This design was run with a modified .lib file in place of the original IHP SG13G2 PDK's. Gate delays, capacitances and power were changed (see the excerpt below), so these are not the results of the original IHP SG13G2. The PDK's .lef, .gds and wire RC files are unchanged.

===== src/rtl/switch_debounce.sv =====
// DIP-switch conditioning: per-bit two-flop synchroniser plus stability-count debounce.
// Optional sticky change interrupt is built when SWDEB_IRQ_EN is defined.

module swdeb_lane #(
    parameter int STABLE_CYCLES = 50000,
    parameter int CNT_W         = 16
) (
    input  logic CLK_I,
    input  logic RST_I,
    input  logic raw,
    output logic deb,
    output logic upd
);

    localparam logic [CNT_W-1:0] CNT_MAX = CNT_W'(STABLE_CYCLES - 1);

    logic             sync0;
    logic             sync1;
    logic [CNT_W-1:0] cnt;

    // High on the edge where the debounced value is about to take sync1.
    assign upd = (sync1 != deb) && (cnt == CNT_MAX);

    always_ff @(posedge CLK_I or negedge RST_I) begin
        if (!RST_I) begin
            sync0 <= 1'b0;
            sync1 <= 1'b0;
            cnt   <= '0;
            deb   <= 1'b0;
        end else begin
            sync0 <= raw;
            sync1 <= sync0;
            if (sync1 == deb) begin
                cnt <= '0;
            end else if (cnt == CNT_MAX) begin
                deb <= sync1;
                cnt <= '0;
            end else begin
                cnt <= cnt + CNT_W'(1);
            end
        end
    end

endmodule

module switch_debounce #(
    parameter int WIDTH         = 32,
    parameter int STABLE_CYCLES = 50000,
    parameter int CNT_W         = 16
) (
    input  logic             CLK_I,
    input  logic             RST_I,
    input  logic [WIDTH-1:0] sw_raw,
    output logic [WIDTH-1:0] dipsw,
`ifdef SWDEB_IRQ_EN
    output logic             chg_o,
    output logic             INT_O,
    input  logic             INT_ACK_I
`else
    output logic             chg_o
`endif
);

    logic [WIDTH-1:0] upd;

    for (genvar i = 0; i < WIDTH; i++) begin : g_lane
        swdeb_lane #(
            .STABLE_CYCLES(STABLE_CYCLES),
            .CNT_W        (CNT_W)
        ) u_lane (
            .CLK_I(CLK_I),
            .RST_I(RST_I),
            .raw  (sw_raw[i]),
            .deb  (dipsw[i]),
            .upd  (upd[i])
        );
    end

    // One pulse per updating edge regardless of how many bits move together.
    always_ff @(posedge CLK_I or negedge RST_I) begin
        if (!RST_I) chg_o <= 1'b0;
        else        chg_o <= |upd;
    end

`ifdef SWDEB_IRQ_EN
    logic [WIDTH-1:0] chg_flag;
    logic [WIDTH-1:0] flag_nxt;

    // An ack wipes old flags but never loses a bit updating on the same edge.
    always_comb begin
        flag_nxt = INT_ACK_I ? upd : (chg_flag | upd);
    end

    always_ff @(posedge CLK_I or negedge RST_I) begin
        if (!RST_I) begin
            chg_flag <= '0;
            INT_O    <= 1'b0;
        end else begin
            chg_flag <= flag_nxt;
            INT_O    <= |flag_nxt;
        end
    end
`endif

endmodule


===== config.mk =====
export PLATFORM = ihp-sg13g2
export DESIGN_NAME = switch_debounce
export DESIGN_NICKNAME = d
export VERILOG_FILES = /design/src/rtl/switch_debounce.sv
export SDC_FILE = /design/constraint.sdc
export NUM_CORES = 1
export LEC_CHECK = 0
export ABC_AREA = 1
export BUFFER_PORTS_ARGS = -buffer_cell sg13g2_buf_2
export CORE_MARGIN = 22
export CORE_UTILIZATION = 66
export CTS_CLUSTER_DIAMETER = 120
export DETAILED_ROUTE_END_ITERATION = 10
export LIB_FILES = /design/modified/sg13g2_stdcell_typ_1p20V_25C.lib
export PLACE_DENSITY = 0.88
export SYNTH_ARGS = -nofsm -noshare
export SYNTH_HDL_FRONTEND = slang
export SYNTH_SLANG_ARGS = --single-unit

===== constraint.sdc =====
create_clock -name CLK_I -period 2.5 [get_ports CLK_I]
set_clock_uncertainty 0.1 [all_clocks]
set_input_delay 0.5 -clock CLK_I [delete_from_list [all_inputs] [get_ports CLK_I]]
set_output_delay 0.5 -clock CLK_I [all_outputs]
set_load 0.1 [all_outputs]

===== ihp-sg13g2_excerpts/config.mk =====
# From ihp-sg13g2/config.mk (excerpt)
# The design's config.mk overrides what is set with ?=.
export DONT_USE_CELLS += \
sg13g2_lgcp_1 \
sg13g2_sighold \
sg13g2_slgcp_1 \
sg13g2_dfrbp_2
export IO_PLACER_V ?= Metal2
export IO_PLACER_H ?= Metal3
export MIN_ROUTING_LAYER    ?= Metal2
export MAX_ROUTING_LAYER    ?= Metal5

===== ihp-sg13g2_excerpts/tech.lef =====
# From ihp-sg13g2/lef/sg13g2_tech.lef (excerpt)
LAYER Metal1
  TYPE ROUTING ;
  DIRECTION HORIZONTAL ;
  PITCH 0.42 ;
  WIDTH 0.16 ;
END Metal1
LAYER Metal2
  TYPE ROUTING ;
  DIRECTION VERTICAL ;
  PITCH 0.48 ;
  WIDTH 0.20 ;
END Metal2
LAYER Metal3
  TYPE ROUTING ;
  DIRECTION HORIZONTAL ;
  PITCH 0.42 ;
  WIDTH 0.20 ;
END Metal3
LAYER Metal4
  TYPE ROUTING ;
  DIRECTION VERTICAL ;
  PITCH 0.48 ;
  WIDTH 0.20 ;
END Metal4
LAYER Metal5
  TYPE ROUTING ;
  DIRECTION HORIZONTAL ;
  PITCH 0.42 ;
  WIDTH 0.20 ;
END Metal5
# From ihp-sg13g2/lef/sg13g2_stdcell.lef (excerpt)
SITE CoreSite
  CLASS CORE ;
  SIZE 0.48 BY 3.78 ;
END CoreSite

===== ihp-sg13g2_excerpts/setRC.tcl =====
# From ihp-sg13g2/setRC.tcl (excerpt)
# Resistance in kohm and capacitance in pF, per um of wire. Final timing uses extracted values instead.
set_layer_rc -layer Metal2 -resistance 2.53519E-03 -capacitance 1.69121E-04
set_layer_rc -layer Metal3 -resistance 1.54329E-03 -capacitance 1.82832E-04
set_layer_rc -layer Metal4 -resistance 6.31424E-04 -capacitance 1.66454E-04
set_layer_rc -layer Metal5 -resistance 6.84051E-04 -capacitance 8.57431E-05
set_wire_rc -signal -resistance 2.07259E-03 -capacitance 1.73072E-04
set_wire_rc -clock -resistance 2.48603E-03 -capacitance 1.44812E-04

===== ihp-sg13g2_excerpts/modified/cells.lib =====
/* modified .lib: these are not the original PDK's values */
/* Excerpt of the modified library that the flow read. It holds, for a selection of cell families,
   the type with the most total area after synthesis (run 1). It also covers part of the worst setup
   path after synthesis (run 1). Some of that path's arcs have their delay table, with only the
   index points near the path's slews and loads. The other tables are samples, cut to their first
   index points. Other cells, attributes and tables are omitted. */
/* /design/modified/sg13g2_stdcell_typ_1p20V_25C.lib (modified) */
library (sg13g2_stdcell_typ_1p20V_25C) {
  delay_model : table_lookup;
  capacitive_load_unit (1,pf);
  leakage_power_unit : "1pW";
  time_unit : "1ns";
  voltage_unit : "1V";
  nom_voltage : 1.2;
  power_lut_template (POWER_7x7ds1) {
    variable_1 : input_transition_time;
    variable_2 : total_output_net_capacitance;
  }
  lu_table_template (TIMING_DELAY_7x7ds1) {
    variable_1 : input_net_transition;
    variable_2 : total_output_net_capacitance;
  }
  power_lut_template (passive_POWER_7x1ds1) {
    variable_1 : input_transition_time;
  }
  cell (sg13g2_a22oi_1) {
    area : 10.8486;
    cell_leakage_power : 166.638;
    pin (Y) {
      direction : "output";
      function : "!((A1*A2)+(B1*B2))";
      timing () {
        related_pin : "A1";
        timing_sense : negative_unate;
        timing_type : combinational;
        cell_rise (TIMING_DELAY_7x7ds1) {
          index_1 ("0.0186, 0.0966, 0.174");
          index_2 ("0.001, 0.0234");
          values ( \
            "0.0421787, 0.144729", \
            "0.0639818, 0.170708", \
            "0.0769474, 0.192332" \
          );
        }
      }
    }
    pin (A1) {
      direction : "input";
      capacitance : 0.00356915;
    }
    pin (A2) {
      direction : "input";
      capacitance : 0.00356004;
    }
    pin (B1) {
      direction : "input";
      capacitance : 0.00349355;
    }
    pin (B2) {
      direction : "input";
      capacitance : 0.0034677;
    }
  }
  cell (sg13g2_and4_1) {
    area : 14.5152;
    cell_leakage_power : 144.314;
    pin (X) {
      direction : "output";
      function : "(A*B*C*D)";
      timing () {
        related_pin : "A";
        timing_sense : positive_unate;
        timing_type : combinational;
        cell_rise (TIMING_DELAY_7x7ds1) {
          index_1 ("0.0186, 0.0966, 0.174");
          index_2 ("0.001, 0.0234");
          values ( \
            "0.0887507, 0.153387", \
            "0.112211, 0.177382", \
            "0.131372, 0.197258" \
          );
        }
      }
    }
    pin (A) {
      direction : "input";
      capacitance : 0.00246456;
    }
    pin (B) {
      direction : "input";
      capacitance : 0.00259562;
    }
    pin (C) {
      direction : "input";
      capacitance : 0.00259084;
    }
    pin (D) {
      direction : "input";
      capacitance : 0.00259912;
    }
  }
  cell (sg13g2_buf_1) {
    area : 7.2576;
    cell_leakage_power : 195.261;
    pin (X) {
      direction : "output";
      function : "A";
      timing () {
        related_pin : "A";
        timing_sense : positive_unate;
        timing_type : combinational;
        cell_rise (TIMING_DELAY_7x7ds1) {
          index_1 ("0.0186, 0.0966");
          index_2 ("0.001, 0.0234");
          values ( \
            "0.0288265, 0.0668827", \
            "0.0481251, 0.0865522" \
          );
        }
      }
    }
    pin (A) {
      direction : "input";
      capacitance : 0.00285187;
    }
  }
  cell (sg13g2_dfrbpq_1) {
    area : 48.9888;
    cell_leakage_power : 775.984;
    pin (Q) {
      direction : "output";
      function : "IQ";
      timing () {
        related_pin : "CLK";
        timing_sense : non_unate;
        timing_type : rising_edge;
        cell_rise (TIMING_DELAY_7x7ds1) {
          index_1 ("0.0186, 0.0966, 0.174");
          index_2 ("0.001, 0.0234, 0.039");
          values ( \
            "0.104729, 0.148443, 0.177464", \
            "0.129902, 0.174, 0.2031", \
            "0.1471, 0.191118, 0.22021" \
          );
        }
      }
    }
    pin (CLK) {
      direction : "input";
      capacitance : 0.00243732;
      internal_power () {
        rise_power (passive_POWER_7x1ds1) {
          index_1 ("0.0186, 0.0966, 0.174");
          values ( \
            "0.0131457, 0.012686, 0.0127174" \
          );
        }
      }
    }
    pin (D) {
      direction : "input";
      capacitance : 0.00124927;
    }
    pin (RESET_B) {
      direction : "input";
      capacitance : 0.00447626;
    }
    ff (IQ,IQN) {
      clear : "RESET_B'";
      clocked_on : "CLK";
      next_state : "D";
    }
  }
  cell (sg13g2_inv_1) {
    area : 5.4432;
    cell_leakage_power : 120.336;
    pin (Y) {
      direction : "output";
      function : "!(A)";
      timing () {
        related_pin : "A";
        timing_sense : negative_unate;
        timing_type : combinational;
        cell_rise (TIMING_DELAY_7x7ds1) {
          index_1 ("0.0186, 0.0966");
          index_2 ("0.001, 0.0234, 0.039");
          values ( \
            "0.0152179, 0.0628237, 0.0948214", \
            "0.0294767, 0.0942605, 0.127533" \
          );
        }
      }
      internal_power () {
        related_pin : "A";
        rise_power (POWER_7x7ds1) {
          index_1 ("0.0186, 0.0966, 0.174");
          index_2 ("0.001, 0.0234, 0.039");
          values ( \
            "0.00180686, 0.00232351, 0.00231641", \
            "0.00180632, 0.00203591, 0.00212714", \
            "0.00202467, 0.00196963, 0.00202474" \
          );
        }
      }
    }
    pin (A) {
      direction : "input";
      capacitance : 0.00301082;
    }
  }
  cell (sg13g2_mux2_1) {
    area : 18.144;
    cell_leakage_power : 406.459;
    pin (X) {
      direction : "output";
      function : "(!S*A0)+(S*A1)";
      timing () {
        related_pin : "A0";
        timing_sense : positive_unate;
        timing_type : combinational;
        cell_rise (TIMING_DELAY_7x7ds1) {
          index_1 ("0.0186, 0.0966");
          index_2 ("0.001, 0.0234");
          values ( \
            "0.0474351, 0.0898365", \
            "0.068758, 0.111359" \
          );
        }
      }
    }
    pin (A0) {
      direction : "input";
      capacitance : 0.0025303;
    }
    pin (A1) {
      direction : "input";
      capacitance : 0.002625;
    }
    pin (S) {
      direction : "input";
      capacitance : 0.00459578;
    }
  }
  cell (sg13g2_nand2_2) {
    area : 10.8864;
    cell_leakage_power : 289.071;
    pin (Y) {
      direction : "output";
      function : "!(A*B)";
      timing () {
        related_pin : "A";
        timing_sense : negative_unate;
        timing_type : combinational;
        cell_fall (TIMING_DELAY_7x7ds1) {
          index_1 ("0.0186, 0.0966, 0.174, 0.3294");
          index_2 ("0.001, 0.0468");
          values ( \
            "0.0255383, 0.118208", \
            "0.0447711, 0.156294", \
            "0.0556226, 0.189376", \
            "0.0702287, 0.241424" \
          );
        }
      }
    }
    pin (A) {
      direction : "input";
      capacitance : 0.00704544;
    }
    pin (B) {
      direction : "input";
      capacitance : 0.00719854;
    }
  }
  cell (sg13g2_nand3_1) {
    area : 9.072;
    pin (Y) {
      direction : "output";
      function : "!(A*B*C)";
      timing () {
        related_pin : "B";
        timing_sense : negative_unate;
        timing_type : combinational;
        cell_fall (TIMING_DELAY_7x7ds1) {
          index_1 ("0.0186, 0.0966");
          index_2 ("0.001, 0.0234");
          values ( \
            "0.0490496, 0.173552", \
            "0.0729568, 0.20522" \
          );
        }
      }
    }
    pin (A) {
      direction : "input";
      capacitance : 0.00362851;
    }
    pin (B) {
      direction : "input";
      capacitance : 0.00379196;
    }
    pin (C) {
      direction : "input";
      capacitance : 0.00375375;
    }
  }
  cell (sg13g2_nor2_1) {
    area : 7.2576;
    cell_leakage_power : 152.579;
    pin (Y) {
      direction : "output";
      function : "!(A+B)";
      internal_power () {
        related_pin : "B";
        rise_power (POWER_7x7ds1) {
          index_1 ("0.0186, 0.0966, 0.174");
          index_2 ("0.001, 0.0234");
          values ( \
            "0.00163174, 0.00193694", \
            "0.00157081, 0.00175191", \
            "0.00168337, 0.00173576" \
          );
        }
      }
    }
    pin (A) {
      direction : "input";
      capacitance : 0.0035576;
    }
    pin (B) {
      direction : "input";
      capacitance : 0.0034153;
    }
  }
  cell (sg13g2_nor2_2) {
    area : 10.8864;
    pin (Y) {
      direction : "output";
      function : "!(A+B)";
      timing () {
        related_pin : "A";
        timing_sense : negative_unate;
        timing_type : combinational;
        cell_rise (TIMING_DELAY_7x7ds1) {
          index_1 ("0.0186, 0.0966");
          index_2 ("0.001, 0.0234");
          values ( \
            "0.0248186, 0.0669079", \
            "0.0395187, 0.0862457" \
          );
        }
      }
    }
    pin (A) {
      direction : "input";
      capacitance : 0.00678988;
    }
    pin (B) {
      direction : "input";
      capacitance : 0.00655705;
    }
  }
  cell (sg13g2_nor4_2) {
    area : 21.7728;
    pin (Y) {
      direction : "output";
      function : "!(A+B+C+D)";
      timing () {
        related_pin : "D";
        timing_sense : negative_unate;
        timing_type : combinational;
        cell_rise (TIMING_DELAY_7x7ds1) {
          index_1 ("0.0966, 0.174");
          index_2 ("0.001, 0.0468, 0.078");
          values ( \
            "0.0545184, 0.230285, 0.347102", \
            "0.0657783, 0.247487, 0.364191" \
          );
        }
      }
    }
    pin (A) {
      direction : "input";
      capacitance : 0.00673789;
    }
    pin (B) {
      direction : "input";
      capacitance : 0.00668908;
    }
    pin (C) {
      direction : "input";
      capacitance : 0.00663631;
    }
    pin (D) {
      direction : "input";
      capacitance : 0.00647474;
    }
  }
  cell (sg13g2_or3_1) {
    area : 12.7008;
    cell_leakage_power : 238.969;
    pin (X) {
      direction : "output";
      function : "(A+B+C)";
      timing () {
        related_pin : "A";
        timing_sense : positive_unate;
        timing_type : combinational;
        cell_rise (TIMING_DELAY_7x7ds1) {
          index_1 ("0.0186, 0.0966");
          index_2 ("0.001, 0.0234, 0.039");
          values ( \
            "0.0613286, 0.125587, 0.167112", \
            "0.10017, 0.164803, 0.20629" \
          );
        }
      }
    }
    pin (A) {
      direction : "input";
      capacitance : 0.00241263;
    }
    pin (B) {
      direction : "input";
      capacitance : 0.0023507;
    }
    pin (C) {
      direction : "input";
      capacitance : 0.00223486;
    }
  }
  cell (sg13g2_xor2_1) {
    area : 14.5152;
    cell_leakage_power : 182.969;
    pin (X) {
      direction : "output";
      function : "(A^B)";
      timing () {
        related_pin : "A";
        timing_sense : non_unate;
        timing_type : combinational;
        cell_rise (TIMING_DELAY_7x7ds1) {
          index_1 ("0.0186, 0.0966");
          index_2 ("0.001, 0.0234");
          values ( \
            "0.0522663, 0.169694", \
            "0.0777322, 0.199153" \
          );
        }
      }
    }
    pin (A) {
      direction : "input";
      capacitance : 0.00494093;
    }
    pin (B) {
      direction : "input";
      capacitance : 0.00441662;
    }
  }
}

(results with the modified .lib)
* Word level (Yosys, flattened, before mapping)
Cells that the tools add are included.
** Cells by class
- Add/sub/neg operators :: 32
- Multipliers :: 0
- Divide/modulo/power cells :: 0
- Magnitude comparators :: 0
- Equality and inequality tests :: 96
- Shift-type cells :: 0
- Multiplexer cells :: 64
- Bitwise logic cells :: 32
- Reduce and logical (&&, ||, !) cells :: 65
** Operators with widths (number)
- 2-to-1 mux 16 bit :: 64
- adder 16 x 1 -> 16 bit, second input constant :: 32
- == test 16 bit, second input constant :: 32
- AND reduction 2 bit :: 32
- == test 1 bit :: 32
- logical AND 1 bit :: 32
- != test 1 bit :: 32
- inverter 1 bit :: 32
- OR reduction 32 bit :: 1
** Word-level totals
- Register bits after elaboration :: 609
- Bits in latches :: 0
- Bits in writable memories :: 0
- ROM bits :: 0
- Output and inout port bits :: 33
- Word-level logic and storage cells :: 418
- Memories kept :: 0

* Logic depth before layout (Yosys ltp)
Gate-level depths: netlist (run 1).
- Depth in word-level cells :: 3
- Gate-level depth with buffers :: 14

* Hierarchy
A second synthesis (run 1) with hierarchy kept.
** Second synthesis, totals
- Cell total of the unflattened synthesis :: 3048
- Area total of the unflattened synthesis :: 51198.7 um^2
** Modules (own cells, without submodules)
- swdeb_lane :: instances 32, cells each 94, area each 1587.6 um^2, sequential area each 930.8 um^2
- switch_debounce :: instances 1, cells each 40, area each 395.5 um^2, sequential area each 49.0 um^2

* Worst setup path before layout (run 1)
No wires, ideal clock.
- Kind :: reg-to-reg
- Start :: reg g_lane[0].u_lane.cnt[0]
- End :: reg g_lane[0].u_lane.cnt[15]
- Library setup time :: 76 ps
- Arrival :: 883 ps
- Data required time :: 2324 ps
- Slack :: 1440 ps
- Cell stages (with the launch flop) :: 11
- Buffers on the path :: 0
- Path through :: dfrbpq_1 > nand3_1 > nor2_2 > nand3_1 > nor4_2 > nand2_2 > nor3_2 > nand2_2 > nor3_2 > nor2_2 > nor2_2
** Between the ends
- Cells in the longest elaborated chain, start to end :: 3
** RTL lines
- from (decl) :: RTL line 19 : logic [CNT_W-1:0] cnt;
- from (signal assigned) :: RTL line 39 : cnt <= cnt + CNT_W'(1);
- adder 16 x 1 -> 16 bit or == test 16 bit (tied branches) :: RTL line 39, 35
- 2-to-1 mux 16 bit (*) :: RTL line 35 : end else if (cnt == CNT_MAX) begin
- 2-to-1 mux 16 bit (*) :: RTL line 33 : if (sync1 == deb) begin
Every way passes the cells marked *; elsewhere a longest branch is shown, timed or not.
A chain may end at the register's enable or synchronous reset.

* Worst setup path in the final report (run 1)
- Start :: reg g_lane[20].u_lane.cnt[0]
- End :: reg g_lane[20].u_lane.cnt[15]
** Between the ends
- Cells in the longest elaborated chain, start to end :: 3
** RTL lines (RTL line)
- from (decl) :: 19
- from (signal assigned) :: 39
- adder 16 x 1 -> 16 bit or == test 16 bit (tied branches) :: 39, 35
- 2-to-1 mux 16 bit (*) :: 35
- 2-to-1 mux 16 bit (*) :: 33
Marks and branches as above.

* Use of the excerpt's cells after synthesis (run 1)
** Cells by type
- dfrbpq_1 :: number 609, area of all instances 29834.2 um^2
- nor2_1 :: number 689, area of all instances 5000.5 um^2
- inv_1 :: number 585, area of all instances 3184.3 um^2
- nor4_2 :: number 54, area of all instances 1175.7 um^2
- nand2_2 :: number 103, area of all instances 1121.3 um^2
- mux2_1 :: number 32, area of all instances 580.6 um^2
- buf_1 :: number 74, area of all instances 537.1 um^2
- nand3_1 :: number 43, area of all instances 390.1 um^2
- xor2_1 :: number 26, area of all instances 377.4 um^2
- nor2_2 :: number 33, area of all instances 359.3 um^2
- and4_1 :: number 9, area of all instances 130.6 um^2
- a22oi_1 :: number 11, area of all instances 119.3 um^2
- or3_1 :: number 1, area of all instances 12.7 um^2
- other types (13) :: number 811, area of all instances 7685.8 um^2
- all cells :: number 3080, area of all instances 50508.9 um^2

* Cell delays on the worst setup path before layout (run 1)
No wires, ideal clock.
** Launch
- Kind :: reg-to-reg
- Launch clock arrival :: 0.0000 ns
** Arc by arc
- dfrbpq_1 :: pins CLK to Q, edges rise to rise, input slew 0.0000 ns, load capacitance 0.0148 pF, arc delay 0.1257 ns, arrival at the output 0.1257 ns
- nand3_1 :: pins B to Y, edges rise to fall, input slew 0.0471 ns, load capacitance 0.0093 pF, arc delay 0.1052 ns, arrival at the output 0.2309 ns
- nor2_2 :: pins B to Y, edges fall to rise, input slew 0.0940 ns, load capacitance 0.0137 pF, arc delay 0.0611 ns, arrival at the output 0.2920 ns
- nand3_1 :: pins A to Y, edges rise to fall, input slew 0.0532 ns, load capacitance 0.0125 pF, arc delay 0.1178 ns, arrival at the output 0.4099 ns
- nor4_2 :: pins D to Y, edges fall to rise, input slew 0.1185 ns, load capacitance 0.0141 pF, arc delay 0.1086 ns, arrival at the output 0.5185 ns
- nand2_2 :: pins A to Y, edges rise to fall, input slew 0.1176 ns, load capacitance 0.0126 pF, arc delay 0.0775 ns, arrival at the output 0.5960 ns
- nor3_2 :: pins C to Y, edges fall to rise, input slew 0.0600 ns, load capacitance 0.0142 pF, arc delay 0.0751 ns, arrival at the output 0.6711 ns
- nand2_2 :: pins A to Y, edges rise to fall, input slew 0.0809 ns, load capacitance 0.0190 pF, arc delay 0.0832 ns, arrival at the output 0.7542 ns
- nor3_2 :: pins C to Y, edges fall to rise, input slew 0.0702 ns, load capacitance 0.0135 pF, arc delay 0.0750 ns, arrival at the output 0.8293 ns
- nor2_2 :: pins B to Y, edges rise to fall, input slew 0.0790 ns, load capacitance 0.0068 pF, arc delay 0.0288 ns, arrival at the output 0.8581 ns
- nor2_2 :: pins A to Y, edges fall to rise, input slew 0.0186 ns, load capacitance 0.0012 pF, arc delay 0.0253 ns, arrival at the output 0.8834 ns
** End of the path
- Arrival :: 0.8834 ns
- Data required time :: 2.3237 ns
- Slack :: 1.4403 ns

(results with the modified .lib)
==> summary by stage, run 1 <==
Layout
After filler insertion, the fill cell instance count of the layout stands at 2962. After routing the design area is 55900 um2. The layout cell share with drive strength beyond 1 is 0.119. The area growth from synthesis to layout is 10.7%. At the end of the flow, the number of nets in the layout was 3331. For this run, the share of the core covered by cells in the final layout is 0.733. The number of antenna diodes is 0.

Timing
The number of pins with negative max-slew slack in the final report is 0. The final-report setup violation count is 0. Setup repair after global routing left no endpoint under its margin. The final count of hold timing violations is 0. The worst pin sits at a relative slew slack of 0.872. The max-fanout violation count is 1. The final cycle utilization of the critical path is 0.503.

Timing would allow up to 0.795 GHz. The worst path needs 1260 ps of the cycle, external delays included. The slew at the pin with the worst max-slew slack is 320 ps. Summed over all failing endpoints, the final setup total negative slack is 0 ps. The smallest hold slack is 24.3 ps.

CTS
The CTS clock-pin slew for the worst setup and hold paths is 10 ps. The cell sitting at the root of the clock tree is a sg13g2_buf_8. The clock tree from TritonCTS is built. The H-tree was split into 4 levels. The number of clock buffers added by TritonCTS is 94. The number of buffers inserted by hold repair at cts is 0. The clock passes through at most 3 buffers. The clock latency on the worst-skew pair is 240 ps. The post-CTS setup-driven buffer insertion count is 0.

After clock tree synthesis, the repair step resized 0 gates. The total number of clock tree sinks is 609.

Floorplanning
The die boundary width is 321 um. The floorplan has 73 rows. The well-tap cell count is 0. The core footprint is 76300 um2.

The boundary pin count is 67. The starting density of the core is 0.662. The die covers 103000 um2. The height of the die is 321 um.

Synth
The total number of yosys warnings is 1. Synthesis produced a netlist whose cell count is 3080. The per-instance average area after synthesis is 16.4 um2. After synthesis, the netlist uses 26 different library cells. The post-synth net total is 3114. In this run, synthesis produced a sequential element count of 609.

The netlist area before placement is 50500 um2. The most used flip-flop cell after synthesis is sg13g2_dfrbpq_1. The sequential cell area fraction in the yosys report is 0.591.

GRT
The number of global-route vias before repair is 20857. For this run, global-route usage on Metal4 was measured as 0.00228. The Metal2 track utilization from global routing is 0.271. The largest net degree at the start of global routing is 17. The busiest layer in global routing is Metal2. The number of antenna violations at the first check in global routing is 0. The total congestion overflow after global routing is 0. The overall global routing resource usage is 0.0981. In the global route stage, Metal3 resource usage came out at 0.134.

The first global-routing pass estimated 129 mm of wire.

Worst setup path
On the critical path the largest part of the delay comes from simple AND/OR/NAND/NOR gates. STA classifies the critical path endpoint as a flip-flop. In this run the worst setup path terminates at g_lane[20].u_lane.cnt[15]$_DFF_PN0_. The critical path goes through nand2_2 -> nor4_2 -> nand2_2 -> nor4_2 -> nand2_2 -> nor3_2 -> nand2_2 -> nor3_1 -> nor2b_1 -> nor2_1 -> nor2b_1. The beginning of the worst register-to-register path is g_lane[20].u_lane.cnt[0]$_DFF_PN0_.

For the worst setup path, the data required time is 2560 ps. Setup slack on the worst reg-to-reg path comes out at 1240 ps. The critical path runs through a total of 11 cells. The largest single stage delay on the critical path is 150 ps. The cell with the most instances on the worst path is sg13g2_nand2_2. The worst register-to-register path has a depth of 11. Data arrives at the worst endpoint at 1320 ps. The endpoint identified for the worst register-to-register timing path is g_lane[20].u_lane.cnt[15]$_DFF_PN0_. The worst-path maximum fanout is 4. The critical path contains buffers and inverters numbering 0 combined. The largest individual stage delay along the critical path comes from the cell sg13g2_dfrbpq_1. The launching instance or port of the critical path is g_lane[20].u_lane.cnt[0]$_DFF_PN0_. The worst setup path is launched from a flip-flop. The worst setup path category is reg -> reg.

Pwr
Of the total power, the share spent switching nets is 0.135. The highest ir drop seen on vdd is 6.02 mV. Power spread over the standard cell area amounts to 430 nW/um2. The sequential power share is 0.665. The relative contribution of the clock network to total power is 0.319. Cell internal power was estimated by the tool at 20.8 mW. In this run the power spent charging and discharging nets is 3.25 mW. Of the total power, combinational logic draws 0.015. The leakage power is 2480 nW.

Route
The via count normalized by instance count is 6.35. The routed wirelength normalized by instance count is 23.4 um. The wire length after detailed routing is 77.3 mm.

The number of DRC violations after detailed routing is 0. Detailed routing inserted a total of 20940 vias. The count of nets left with antenna violations after detail routing is 0. After the first detailed-routing iteration, the DRC count stood at 1302. The number of search-and-repair iterations in the first detailed-routing pass is 7.

Placed design
Once detailed placement completed, the half-perimeter wirelength came to 56.9 mm. The placed standard-cell area is 51500 um2. The routability congestion estimate is 0.485. Buffers placed on the I/O ports in this run total 66.

Run status
The run finished, with violations left. The final reports fail on fanout limit.

Job
The max-cap check violation count is 0.

Hold path
In this run the worst hold path is classified as reg -> reg.
[per-stage QoR]
stage / power [mW] / cells / worst slack (ps)
finish: 24.0 / 3300 / 1240
global route: 24.5 / 3300 / 1120
CTS: 24.1 / 3300 / 1230
detailed placement: 16.4 / 3201 / 1070
global placement: 16.4 / 3201 / 1110
floorplan: 16.2 / 3080 / 1440
[synth_stat cells (6+ instances only)]
cell type | count | share of area
sg13g2_nor2b_2 | 12 | 0.0030
sg13g2_nor2b_1 | 51 | 0.0092
sg13g2_dfrbpq_1 | 609 | 0.59
sg13g2_nand2_2 | 103 | 0.022
sg13g2_mux2_1 | 32 | 0.011
sg13g2_and3_1 | 6 | 0.0015
sg13g2_nor2_1 | 689 | 0.099
sg13g2_nand3_1 | 43 | 0.0077
sg13g2_and4_1 | 9 | 0.0026
sg13g2_xor2_1 | 26 | 0.0075
sg13g2_nor4_1 | 70 | 0.015
sg13g2_nor4_2 | 54 | 0.023
sg13g2_a22oi_1 | 11 | 0.0024
sg13g2_nor3_2 | 21 | 0.0068
sg13g2_xnor2_1 | 7 | 0.0020
sg13g2_buf_1 | 74 | 0.011
sg13g2_nand2_1 | 65 | 0.0093
sg13g2_nor2_2 | 33 | 0.0071
sg13g2_and2_1 | 7 | 0.0013
sg13g2_nor3_1 | 529 | 0.095
sg13g2_nand4_1 | 37 | 0.0080
sg13g2_inv_1 | 585 | 0.063
[power by group through the flow]
| stage | combinational (mW) | clock, mW | sequential (mW) |
|---|---|---|---|
| 2_1_floorplan | 0.163 | 0 | 16.0 |
| 3_3_place_gp | 0.347 | 0 | 16.0 |
| 3_5_place_dp | 0.369 | 0 | 16.1 |
| 4_1_cts | 0.375 | 7.74 | 16.0 |
| 5_1_grt | 0.418 | 8.08 | 16.0 |
| 6_report | 0.373 | 7.67 | 16.0 |
[sequential cells by signal (all words and copies together) (netlist names)]
| signal | flops |
|---|---|
| g_lane.u_lane.sync0 | 32 |
| g_lane.u_lane.cnt | 512 |
| g_lane.u_lane.deb | 32 |
| chg_o | 1 |
| g_lane.u_lane.sync1 | 32 |
[area by class of cell]
type	instances	area [um2]	area share
clock inverter	1	10.9	0.000195
sequential	609	29800	0.534
clock buffer	98	4390	0.0784
multi-input combinational	1808	16900	0.303
inverter	589	3210	0.0575
timing repair buffer	195	1540	0.0276
[placed cells by master (no fill, tap or decap)]
master,count
sg13g2_nor2_1,689
sg13g2_and3_1,6
sg13g2_nand3_1,43
sg13g2_buf_1,127
sg13g2_dfrbpq_1,609
sg13g2_nor4_1,70
sg13g2_inv_4,1
sg13g2_nand2_1,65
sg13g2_xnor2_1,7
sg13g2_mux2_1,32
sg13g2_nor2b_1,51
sg13g2_buf_2,69
sg13g2_nand2_2,103
sg13g2_buf_16,96
sg13g2_a22oi_1,11
sg13g2_and2_1,7
sg13g2_xor2_1,26
sg13g2_nor3_1,529
sg13g2_nor2_2,33
sg13g2_and4_1,9
sg13g2_nand4_1,37
sg13g2_inv_2,4
sg13g2_inv_1,585
sg13g2_buf_8,1
sg13g2_nor4_2,54
sg13g2_or3_1,1
sg13g2_a21oi_1,1
sg13g2_nor3_2,21
sg13g2_nand3b_1,1
sg13g2_nor2b_2,12
[per-layer routing]
layer	routed length [um]	part of all wire
Metal2	44600	0.58
Metal3	29300	0.38
Metal4	3360	0.043
Metal5	16	0.00021
[cell families (layout without fill, tap and decap cells)]
kind of cell | after synthesis | after routing | synth area share
AO/OA/AOI/OAI | 12 | 12 | 0.00254
XOR/XNOR | 33 | 33 | 0.00948
buffers and inverters | 663 | 883 | 0.0743
flip-flops | 609 | 609 | 0.591
multiplexers | 32 | 32 | 0.0115
AND/OR/NAND/NOR | 1731 | 1731 | 0.312
[worst min path at each step]
stage / depth (start not counted) / startpoint / end / slack (ps)
2_1_floorplan: 0 / g_lane[0].u_lane.sync0$_DFF_PN0_ / g_lane[0].u_lane.sync1$_DFF_PN0_ / 20
3_3_place_gp: 0 / g_lane[3].u_lane.sync0$_DFF_PN0_ / g_lane[3].u_lane.sync1$_DFF_PN0_ / 20
3_5_place_dp: 0 / g_lane[3].u_lane.sync0$_DFF_PN0_ / g_lane[3].u_lane.sync1$_DFF_PN0_ / 20
4_1_cts: 0 / g_lane[3].u_lane.sync0$_DFF_PN0_ / g_lane[3].u_lane.sync1$_DFF_PN0_ / 20
5_1_grt: 0 / g_lane[19].u_lane.sync0$_DFF_PN0_ / g_lane[19].u_lane.sync1$_DFF_PN0_ / 30
6_report: 0 / g_lane[3].u_lane.sync0$_DFF_PN0_ / g_lane[3].u_lane.sync1$_DFF_PN0_ / 20
No activity file was read; power rests on OpenSTA's default activity.
==> inputs of run 2 (changes only) <==
Settings changed: CORE_UTILIZATION 66 to 61, PLACE_DENSITY 0.88 to 0.82.
Clock period 2.5 ns to 1.2 ns, I/O delays scaled along.
(results with the modified .lib)
==> summary by stage, run 2 (synthesis results as in run 1) <==
Layout
The top cell types in the final layout, fill and taps aside, are 681 x sg13g2_nor2_1, 582 x sg13g2_inv_1, 572 x sg13g2_dfrbpq_1. The number of standard cells in the final layout excluding fillers is 3688 (+12%). The commonest non-fill, non-tap cell in the layout is sg13g2_nor2_1. The number of antenna diodes came to 0 (unchanged). The layout cell share with drive strength beyond 1 is 0.144 (+0.0243). The core occupancy in the finished layout is 0.732 (-0.00125). The flip-flop count of the largest register, all copies and words added is 512 (unchanged). The area growth from synthesis to layout is 18.1%.

The post-layout net count is 3719 (+12%). The largest register by flop count is g_lane.u_lane.cnt. The total non-filler cell area in the finished layout is 59600 um2 (+6.7%).

CTS
The clock latency on the worst-skew pair came to 190 ps (-50 ps). TritonCTS built the clock tree. The largest buffer count on any clock path is 3 (unchanged). The CTS clock-pin slew for the worst setup and hold paths is 10 ps (about the same).

The total number of clock tree sinks is 609 (unchanged). The number of levels the H-tree was split into was 4 (unchanged). The tree is rooted in a sg13g2_buf_16. The clock buffer count from CTS is 94 (unchanged).

Run status
The checks that failed: fanout limit, setup timing. The flow ran to the end, but the final reports show violations.

Timing
The max-fanout violation count came to 1 (unchanged). Setup repair after global routing could not meet its margin everywhere. The number of pins with negative max-slew slack in the final report came to 0 (unchanged). The worst slew margin relative to its limit is 0.892 (+0.0200).

The smallest hold slack is 23.9 ps (-0.453 ps). The final count of hold timing violations was 0 (unchanged). The final-report setup violation count is 6 (+6). The slew at the pin with the worst max-slew slack is 270 ps (-50.0 ps). The final critical delay including setup and external delays is 1260 ps (+2.02 ps). The final cycle utilization of the critical path is 1.05 (+0.547). The highest achievable clock rate is 0.794 GHz (-0.16%). The aggregate negative setup slack is -175 ps (-175 ps). The final critical-path setup slack is -59.9 ps (-1300 ps).

Placed design
The post-detailed-placement half-perimeter wirelength came to 56.1 mm (-1.5%). The worst slack after detailed placement is 8.96 ps (-1060 ps). The placed standard-cell area is 51900 um2 (+0.66%). The number of placed instances with taps included is 3236 (+1.1%). The routability congestion estimate is 0.497 (+2.3%). The number of buffers added on ports is 66 (unchanged).

Pwr
The areal power density over the cells was 844 nW/um2 (+96%). The leakage power came to 2700 nW (+8.9%). The total power was 50.3 mW (+110%). The highest ir drop seen on vdd is 14.6 mV (+140%).

Route
The number of search-and-repair iterations in the first detailed-routing pass is 5 (-2). The number of DRC violations after detailed-routing iteration 0 is 1097 (-16%). The count of nets left with antenna violations after detail routing is 0 (unchanged). The number of DRC violations after detailed routing was 0 (unchanged). The overall via count from detail_route was 22378 (+6.9%). The via count normalized by instance count came to 6.07 (-4.4%). The routed wirelength normalized by instance count is 22.5 um (-3.8%).

The wire length after detailed routing is 83.1 mm (+7.5%).

Floorplanning
The well-tap cell count is 0 (unchanged). The boundary pin count is 67 (unchanged). The starting density of the core was 0.620 (-0.0424).

The core footprint is 81500 um2 (+6.8%). The die outline area is 110000 um2 (+7.1%). The number of standard-cell rows in the floorplan came to 75 (+2.7%).

The height of the die is 332 um (+3.5%). The die boundary width is 332 um (+3.5%).

Worst setup path
The register-to-register setup slack is -60 ps (-1300 ps). The endpoint of the worst-slack reg-to-reg timing path is g_lane[0].u_lane.cnt[15]$_DFF_PN0_. The type of destination of the critical path is a flip-flop. The startpoint class of the critical path is a flip-flop. The worst-path maximum fanout was 3 (-1). Walking the worst path, the cells encountered are nand3_1 -> nor2_2 -> nand3_1 -> buf_2 -> nor4_2 -> nand2_2 -> nor3_2 -> nand2_2 -> buf_2 -> nor3_2 -> nor2_2 -> nor2_2. The cell with the most instances on the worst path is sg13g2_nor2_2. The number of cells traversed by the worst register-to-register path is 12 (+1). The delay contributed by the slowest stage of the critical path is 130 ps (-20 ps). The data arrival time of the critical path is 1270 ps (-50 ps). Grouping stages by cell kind, the critical path spends the most delay in simple AND/OR/NAND/NOR gates. The cell with the largest stage delay on the worst path is sg13g2_dfrbpq_2. The endpoint required time on the critical path is 1210 ps (-1350 ps). The worst register-to-register path begins at g_lane[0].u_lane.cnt[1]$_DFF_PN0_. The worst setup path category is reg -> reg.

The total buffers and inverters traversed by the critical path is 2 (+2).

Hold path
The count of cells along the worst hold path is 0 (unchanged). The capture endpoint of the worst hold path is g_lane[15].u_lane.sync1$_DFF_PN0_. The startpoint identified for the worst hold timing path is g_lane[15].u_lane.sync0$_DFF_PN0_. The min-delay analysis places its worst path in the category reg -> reg.

GRT
The number of antenna violations at the first check in global routing is 0 (unchanged). The total congestion overflow after global routing is 0 (unchanged). The largest net degree at the start of global routing is 17 (unchanged). The number of global-route vias before repair is 20905 (+0.23%). The overall global routing resource usage is 0.0882 (-0.00989).

The global-route wire length before repair came to 125 mm (-2.6%).

Job
The max-cap check violation count is 0 (unchanged).
==> run 2: routing by layer <==
metal,global-route usage,vias up,wire (um)
Metal1,-,11551,-
Metal2,0.236,10176,47500
Metal3,0.128,649,32100
Metal4,0.000653,2,3550
Metal5,0,-,7
==> run 2: power by group <==
group	switching (mW)	total, mW	internal [mW]
Combinational	0.624	0.898	0.274
Clock	6.05	16.1	10.0
Sequential	0.146	33.3	33.2
Total	6.82	50.3	43.5
==> run 2: cell type report <==
cell class / instances / area (um2)
clock buffer: 98 / 4410
sequential: 609 / 29900
clock inverter: 1 / 10.9
inverter: 589 / 3220
fill: 3141 / 21900
timing repair buffer: 583 / 4800
multi-input combinational: 1808 / 17300
==> run 2: what timing repair did <==
item / CTS / global route
setup endpoints to repair: 1 / 81
hold buffers: 33 / 0
pin swaps: 3 / 191
gates resized for setup: 1 / 106
endpoints found under the hold margin: 33 / 0
setup buffers: 4 / 317
cloned: 0 / 0
==> run 2: how the worst max path moves through the flow <==
stage	start	to	slack [ps]	cells after the start
finish	g_lane[0].u_lane.cnt[1]$_DFF_PN0_	g_lane[0].u_lane.cnt[15]$_DFF_PN0_	-60	12
global route	g_lane[0].u_lane.cnt[1]$_DFF_PN0_	g_lane[0].u_lane.cnt[15]$_DFF_PN0_	-150	13
CTS	g_lane[0].u_lane.cnt[0]$_DFF_PN0_	g_lane[0].u_lane.cnt[15]$_DFF_PN0_	0.3	11
global placement	g_lane[0].u_lane.cnt[0]$_DFF_PN0_	g_lane[0].u_lane.cnt[15]$_DFF_PN0_	60	11
floorplan	g_lane[0].u_lane.cnt[0]$_DFF_PN0_	g_lane[0].u_lane.cnt[15]$_DFF_PN0_	140	10
detailed placement	g_lane[0].u_lane.cnt[0]$_DFF_PN0_	g_lane[0].u_lane.cnt[15]$_DFF_PN0_	9	11
